[src/rtl/dec_sel_sequencer.sv]
// Select sequencer for the 2-to-4 decoder: steps {a,b} through all four codes with a programmable dwell.
// Define SEL_GRAY_EN for Gray sweep order (00,01,11,10); default is binary order.
module dec_sel_sequencer #(
  parameter int DW_W = 16
) (
  input  logic            clk_i,
  input  logic            rst_ni,
  input  logic            start_i,
  input  logic            stop_i,
  input  logic            mode_cont_i,
  input  logic [DW_W-1:0] dwell_i,
  output logic            a_o,
  output logic            b_o,
  output logic            sel_valid_o,
  output logic            step_pulse_o,
  output logic            done_o,
  output logic            busy_o
);

  typedef enum logic [1:0] {S_IDLE, S_RUN, S_DONE} state_e;

`ifdef SEL_GRAY_EN
  localparam logic [1:0] LAST_CODE = 2'b10;
  function automatic logic [1:0] next_code(input logic [1:0] s);
    case (s)
      2'b00:   next_code = 2'b01;
      2'b01:   next_code = 2'b11;
      2'b11:   next_code = 2'b10;
      default: next_code = 2'b00;
    endcase
  endfunction
`else
  localparam logic [1:0] LAST_CODE = 2'b11;
  function automatic logic [1:0] next_code(input logic [1:0] s);
    next_code = s + 2'b01;
  endfunction
`endif

  state_e          state_q, state_d;
  logic [1:0]      sel_q, sel_d;
  logic [DW_W-1:0] cnt_q, cnt_d;
  logic [DW_W-1:0] rld_q, rld_d;   // dw_lat-1, reloaded on every code change
  logic            cont_q, cont_d;
  logic            valid_q, valid_d;
  logic            step_q, step_d;
  logic            done_q, done_d;
  logic            busy_q, busy_d;

  always_ff @(posedge clk_i or negedge rst_ni) begin
    if (!rst_ni) begin
      state_q <= S_IDLE;
      sel_q   <= 2'b00;
      cnt_q   <= '0;
      rld_q   <= '0;
      cont_q  <= 1'b0;
      valid_q <= 1'b0;
      step_q  <= 1'b0;
      done_q  <= 1'b0;
      busy_q  <= 1'b0;
    end else begin
      state_q <= state_d;
      sel_q   <= sel_d;
      cnt_q   <= cnt_d;
      rld_q   <= rld_d;
      cont_q  <= cont_d;
      valid_q <= valid_d;
      step_q  <= step_d;
      done_q  <= done_d;
      busy_q  <= busy_d;
    end
  end

  // stop has priority over start and over the dwell-expiry step
  always_comb begin
    state_d = state_q;
    sel_d   = sel_q;
    cnt_d   = cnt_q;
    rld_d   = rld_q;
    cont_d  = cont_q;
    if (stop_i) begin
      state_d = S_IDLE;
      sel_d   = 2'b00;
      cnt_d   = '0;
    end else begin
      case (state_q)
        S_IDLE: if (start_i) begin
          state_d = S_RUN;
          sel_d   = 2'b00;
          rld_d   = (dwell_i == '0) ? '0 : dwell_i - 1'b1;
          cnt_d   = (dwell_i == '0) ? '0 : dwell_i - 1'b1;
          cont_d  = mode_cont_i;
        end
        S_RUN: begin
          if (cnt_q != '0) begin
            cnt_d = cnt_q - 1'b1;
          end else if (sel_q != LAST_CODE || cont_q) begin
            sel_d = next_code(sel_q);
            cnt_d = rld_q;
          end else begin
            state_d = S_DONE;
            sel_d   = 2'b00;
          end
        end
        default: begin
          state_d = S_IDLE;
          sel_d   = 2'b00;
        end
      endcase
    end
  end

  // Outputs are decoded from the next state so they land in flops alongside it
  always_comb begin
    valid_d = (state_d == S_RUN);
    busy_d  = (state_d != S_IDLE);
    done_d  = (state_d == S_DONE);
    step_d  = (state_q == S_RUN) && (state_d == S_RUN) && (sel_d != sel_q);
  end

  assign a_o          = sel_q[1];
  assign b_o          = sel_q[0];
  assign sel_valid_o  = valid_q;
  assign step_pulse_o = step_q;
  assign done_o       = done_q;
  assign busy_o       = busy_q;

endmodule

[config.mk]
export PLATFORM = ihp-sg13g2
export DESIGN_NAME = dec_sel_sequencer
export DESIGN_NICKNAME = d
export VERILOG_FILES = /design/src/rtl/dec_sel_sequencer.sv
export SDC_FILE = /design/constraint.sdc
export NUM_CORES = 1
export LEC_CHECK = 0
export BUFFER_PORTS_ARGS = -buffer_cell sg13g2_buf_2
export CORE_UTILIZATION = 58
export CTS_CLUSTER_DIAMETER = 120
export DETAILED_ROUTE_END_ITERATION = 6
export GPL_TIMING_DRIVEN = 0
export HOLD_SLACK_MARGIN = 0.08
export PLACE_DENSITY = 0.81
export SLEW_MARGIN = 10
export SYNTH_ARGS = -nofsm -noshare
export SYNTH_HDL_FRONTEND = slang
export SYNTH_SLANG_ARGS = --single-unit
[constraint.sdc]
create_clock -name clk_i -period 1.7 [get_ports clk_i]
set_input_delay 0.085 -clock clk_i [delete_from_list [all_inputs] [get_ports clk_i]]
set_output_delay 0.085 -clock clk_i [all_outputs]
set_load 0.1 [all_outputs]
==> results.json, run 1 <==
{
  "status": "complete, no violations",
  "cp.arrival_ps": 1710,
  "clkSinkCount": 39,
  "dr.pass1.iters": 4,
  "grt_usage_pct": 8.86,
  "rsz0062_at_grt": "false",
  "fp.dieW_microns": 120,
  "hold_viol_final": 0,
  "syn_to_final_growth_pct": 14.9,
  "drtIter0Drc": 120,
  "ioPinCount": 27,
  "power_switching_mw": 0.453,
  "num_rows": 22,
  "synthesis.nets": 291,
  "relSlewSlack_pct": 76.4,
  "dr_total_vias": 2171,
  "wl_metal3_microns": 3760,
  "whs_ps": 102,
  "fmax_mhz": 624,
  "dp_hpwl_microns": 6440,
  "fin_util_pct": 68.1,
  "setup.worst_path.class": "reg2reg",
  "stdcell_area_sq_um": 4790,
  "diodes": 0,
  "drv_fanout": 0,
  "clk_pin_slew_ps": 40,
  "avgSynthCellArea_sq_um": 15.4,
  "crit_required_ps": 1810,
  "grt_max_degree": 9,
  "fin_crit_ps": 1600,
  "p_leak_nw": 165,
  "grt_overflow": 0,
  "pwr-share-seq_pct": 65.7,
  "drt-wirelength-per-cell_microns": 26.0,
  "place_area_sq_um": 4530,
  "cts.path.max_buffers": 2,
  "yosysWarnings": 1,
  "drtAntennaViolNets": 0,
  "numCtsBuffers": 9,
  "die_area_sq_um": 14300,
  "cts_tree": "done",
  "reg2reg_depth": 10,
  "hold_path.class": "in2reg",
  "start_util_pct": 59.3,
  "clock_latency_ps": 230,
  "cts-htree-levels": 3,
  "comb_power_share_pct": 16.2,
  "metal2Wirelength_microns": 4330,
  "hold_depth": 3,
  "max_slew.worst_pin.slew_ps": 592,
  "dr_wl_metal4_microns": 508,
  "antenna_found_initial": 0,
  "drv_slew": 0,
  "fin_cells": 331,
  "internal_power_mw": 1.75,
  "gp_congestion": 0.458,
  "power_frac_clock_pct": 18.1,
  "synth_cells": 270,
  "vias_per_cell": 6.56,
  "fin_crit_sh_pct": 94.2,
  "dp.cells": 314,
  "cts_root_buffer": "buf_4",
  "grt_pass1_wl_microns": 13900,
  "cap_viol_max_count": 0,
  "grt_pass1_vias": 2232,
  "syn-cell-area_sq_um": 4170,
  "setup_violations": 0,
  "drt_wl_total_microns": 8600,
  "swShare_pct": 20.6,
  "ys_types": 30,
  "startpoint_type": "flip-flop",
  "p_per_area_nw_per_um2": 459,
  "end_kind": "flip-flop",
  "core-area_sq_um": 7030,
  "tns_ps": 0,
  "nets": 353,
  "ir_worst_vdd_mv": 2.78,
  "fin_skew_ps": 5.13,
  "drc": 0,
  "port_buffers": 26,
  "ys_ff_latch": 39,
  "seq_area_frac_synth_pct": 45.9,
  "path_max_fanout": 8,
  "die_h_microns": 120,
  "drive_gt1_share_pct": 16.9,
  "n_tap_cell": 0
}
[kinds of logic after synthesis]
family                 after synthesis  share of synthesized area, %
AO/OA/AOI/OAI                       75                          17.8
XOR/XNOR                            12                          4.18
buffers and inverters               31                          5.92
flip-flops                          39                          45.9
multiplexers                         7                          3.05
AND/OR/NAND/NOR                    106                          23.2
[per-layer routing]
| metal | share of wire (%) | GRT usage, % | vias to the layer above |
|---|---|---|---|
| Metal5 | 0.023 | 0 | - |
| Metal4 | 5.9 | 0.599 | 4 |
| Metal3 | 44 | 13.7 | 76 |
| Metal2 | 50 | 22.2 | 983 |
| Metal1 | - | - | 1108 |
[what timing repair did]
action | 4_1_cts | 5_1_grt
setup buffers | 5 | 1
pin swaps | 3 | 4
endpoints found under the setup margin | 21 | 17
endpoints found under the hold margin | 1 | 0
hold buffers | 1 | 0
resized for setup | 5 | 9
[power by group through the flow]
stage / Clock [mW] / Sequential [mW] / Combinational (mW)
floorplan: 0 / 1.45 / 0.222
global placement: 0 / 1.45 / 0.312
detailed placement: 0 / 1.45 / 0.334
CTS: 0.405 / 1.44 / 0.345
global route: 0.444 / 1.45 / 0.391
finish: 0.399 / 1.44 / 0.356
[sequential cells by signal (all words and copies together), names as in the netlist]
register and flops:
cnt_q 16, done_o 1, rld_q 16, step_pulse_o 1, cont_q 1, sel_valid_o 1
sel_q 2, busy_o 1
[synth_stat cells, drive strengths merged]
cell type  instances  area (sq um)
dfrbpq            39          1910
o21ai             33           299
nand2             22           160
inv               21           114
nor3              20           181
a21oi             19           178
a22oi             17           184
nor2              16           120
nand2b            15           136
buf               10           132
mux2               7           127
xnor2              7           102
nor4               6          76.2
and2               5          45.4
nor2b              5          45.4
xor2               5          72.6
a21o               4          50.8
nand3              4          36.3
nand3b             4          50.8
or4                4          61.7
or2                3          27.2
a221oi             2          29.0
or3                2          25.4
[worst paths after layout]
kind                                             from                    end  slack (ps)
worst max register to register   cnt_q[3]$_DFFE_PN0P_   cnt_q[2]$_DFFE_PN0P_         100
worst min-delay path                          start_i   rld_q[6]$_DFFE_PN0P_         100
max in group asynchronous                      rst_ni   rld_q[9]$_DFFE_PN0P_        1150
worst max-delay path             cnt_q[3]$_DFFE_PN0P_   cnt_q[2]$_DFFE_PN0P_         100
worst min register to register  rld_q[15]$_DFFE_PN0P_  rld_q[15]$_DFFE_PN0P_         280
min in group asynchronous                      rst_ni  rld_q[15]$_DFFE_PN0P_         200
[worst max-delay path, cell delays in order, from the launching register on]
cell and delay [ps]:
dfrbpq_2 210, nor4_2 200, nand3_1 130, buf_4 100, buf_4 90, or4_1 200
a21oi_2 160, or2_1 140, buf_8 80, buf_4 110, o21ai_1 70
[final cells by class]
cell class | instances | area [sq um]
Multi-Input combinational cell | 200 | 2030
Timing Repair Buffer | 51 | 459
Inverter | 21 | 114
Clock inverter | 1 | 5.44
Sequential cell | 39 | 1920
Buffer | 10 | 132
Clock buffer | 9 | 131
Fill cell | 353 | 2240
[cells in the final DEF, fill, tap and decap left out, types with 3 or more instances in the layout]
cell and count:
or2_1 3, a22oi_1 17, xor2_1 5, a21oi_1 18
mux2_1 7, a21o_1 4, dfrbpq_2 4, nor2_1 15
buf_4 12, buf_1 24, dfrbpq_1 35, nand3b_1 4
and2_1 5, nor4_1 4, nand3_1 4, nand2b_1 15
o21ai_1 33, xnor2_1 7, buf_8 4, nor2b_1 5
buf_2 29, inv_1 22, nor3_1 19, nand2_1 22
[metrics by stage]
step / worst slack, ps / power, mW
after CTS: 36.4 / 2.19
final: 98.4 / 2.20
after floorplan: 212 / 1.67
after detailed placement: -272 / 1.78
after global routing: 0.468 / 2.29
after global placement: 128 / 1.76
No activity file was read; power rests on OpenSTA's default activity.
==> run 2: changes to the inputs <==
CORE_MARGIN = 17   (was default)
==> run 2 against run 1 <==
- core utilization is 3.1 points higher
- die area fell by 1.7%
- non-clock buffer count down 1
- critical path depth stayed put
==> results.json, run 2 (same netlist as run 1, synthesis figures left out) <==
{
  "die_h_microns": 119,
  "drt-wirelength-per-cell_microns": 24.8,
  "drv_slew": 0,
  "port_buffers": 26,
  "fin_crit_ps": 1610,
  "die_area_sq_um": 14100,
  "clkSinkCount": 39,
  "grt_usage_pct": 8.38,
  "p_leak_nw": 142,
  "cts_tree": "done",
  "max_slew.worst_pin.slew_ps": 572,
  "setup.worst_path.class": "reg2reg",
  "setup_ws_ps": 89.2,
  "dr.pass1.iters": 4,
  "path_max_fanout": 8,
  "drive_gt1_share_pct": 14.8,
  "fp.dieW_microns": 119,
  "metal2Wirelength_microns": 4040,
  "fmax_mhz": 621,
  "multi_input_area_sq_um": 2020,
  "clock_latency_ps": 220,
  "n_tap_cell": 0,
  "fin_skew_ps": 5.59,
  "cap_viol_max_count": 0,
  "relSlewSlack_pct": 77.2,
  "hold_viol_final": 0,
  "tns_ps": 0,
  "dp_hpwl_microns": 6130,
  "vias_per_cell": 6.43,
  "drv_fanout": 0,
  "num_rows": 21,
  "clk_pin_slew_ps": 40,
  "hold_path.class": "in2reg",
  "regArea_sq_um": 1910,
  "dr_wl_metal4_microns": 450,
  "syn_to_final_growth_pct": 13.9,
  "largest_registers": "cnt_q x16, rld_q x16, sel_q x2",
  "status": "complete, no violations",
  "drc": 0,
  "end_kind": "flip-flop",
  "startpoint_type": "flip-flop",
  "grt_pass1_vias": 2145,
  "drtIter0Drc": 125,
  "start_util_pct": 62.5,
  "gp_congestion": 0.466,
  "numCtsBuffers": 9,
  "cts_root_buffer": "buf_4",
  "final_common_cell": "dfrbpq_1",
  "ioPinCount": 27,
  "nets": 352,
  "crit_required_ps": 1790,
  "grt_pass1_wl_microns": 13000,
  "setup_violations": 0,
  "fin_util_pct": 71.2,
  "drt_wl_total_microns": 8200,
  "fin_crit_sh_pct": 94.8,
  "cts.path.max_buffers": 2,
  "layout_common_cells": "dfrbpq_1 (39), o21ai_1 (33), buf_2 (29)",
  "dr_total_vias": 2121,
  "antenna_found_initial": 0,
  "ir_worst_vdd_mv": 3.93,
  "p_per_area_nw_per_um2": 460,
  "fillers": 336,
  "cp.arrival_ps": 1710,
  "drtAntennaViolNets": 0,
  "diodes": 0,
  "grt_overflow": 0,
  "wl_metal3_microns": 3710,
  "grt_max_degree": 9,
  "pre_cts_slack_ps": -144,
  "cts-htree-levels": 3,
  "core-area_sq_um": 6670
}
==> run 2: changes by cell type in the layout (fill, tap and decap cells not counted), sizes merged <==
cell,change
buf,-1
==> run 2: layout make-up <==
cell class	instances	share of cell area (%)
clock buffers	9	2.75
inverters	21	2.41
plain buffers	10	2.79
clock inverters	1	0.115
multi-input cells	200	42.5
repair buffers	50	9.21
flip-flops and latches	39	40.3
==> run 2: path summary, 6_finish.rpt <==
check                                           start               endpoint  slack (ps)  cells past startpoint
worst max-delay path             cnt_q[1]$_DFFE_PN0P_   cnt_q[2]$_DFFE_PN0P_          90                     10
min in group asynchronous                      rst_ni  rld_q[15]$_DFFE_PN0P_         190                      2
max in group asynchronous                      rst_ni     cont_q$_DFFE_PN0P_        1150                      3
worst min register to register  rld_q[15]$_DFFE_PN0P_  rld_q[15]$_DFFE_PN0P_         280                      2
worst max register to register   cnt_q[1]$_DFFE_PN0P_   cnt_q[2]$_DFFE_PN0P_          90                     10
worst min-delay path                          start_i   rld_q[6]$_DFFE_PN0P_         100                      3
==> run 2: worst max-delay path, cell delays in order (launching register included) <==
cell and delay [ps]:
dfrbpq_1 230, nor4_2 200, nand3_1 110, buf_4 100
or4_1 190, a21oi_2 80, buf_8 100, or2_1 80
buf_8 70, buf_1 180, o21ai_1 110
==> run 2: routing by layer <==
metal	vias to the layer above	track usage [%]	part of all wire [%]
Metal1	1104	-	-
Metal2	945	21.1	49
Metal3	70	13.4	45
Metal4	2	0	5.5
Metal5	-	0	0.037
==> run 2: power by group <==
part | switching [mW] | total [mW] | internal [mW]
Combinational | 0.188 | 0.344 | 0.157
Sequential | 0.0545 | 1.44 | 1.38
Clock | 0.204 | 0.400 | 0.196
Total | 0.446 | 2.18 | 1.74
==> run 2: per-stage QoR <==
stage / hold WS (ps) / power, mW / instance area [sq um] / std cells
after floorplan: 182 / 1.67 / 4170 / 270
after global placement: 273 / 1.76 / 4400 / 296
after detailed placement: 275 / 1.78 / 4530 / 314
after CTS: 87.7 / 2.18 / 4710 / 327
after global routing: 82.1 / 2.28 / 4750 / 330
final: 96.5 / 2.18 / 4750 / 330
==> run 2: repair_timing <==
item,CTS,global route
setup buffers,2,3
resized for setup,1,1
endpoints found under the setup margin,20,15
pin swaps,2,1
hold buffers,1,0
endpoints found under the hold margin,1,0
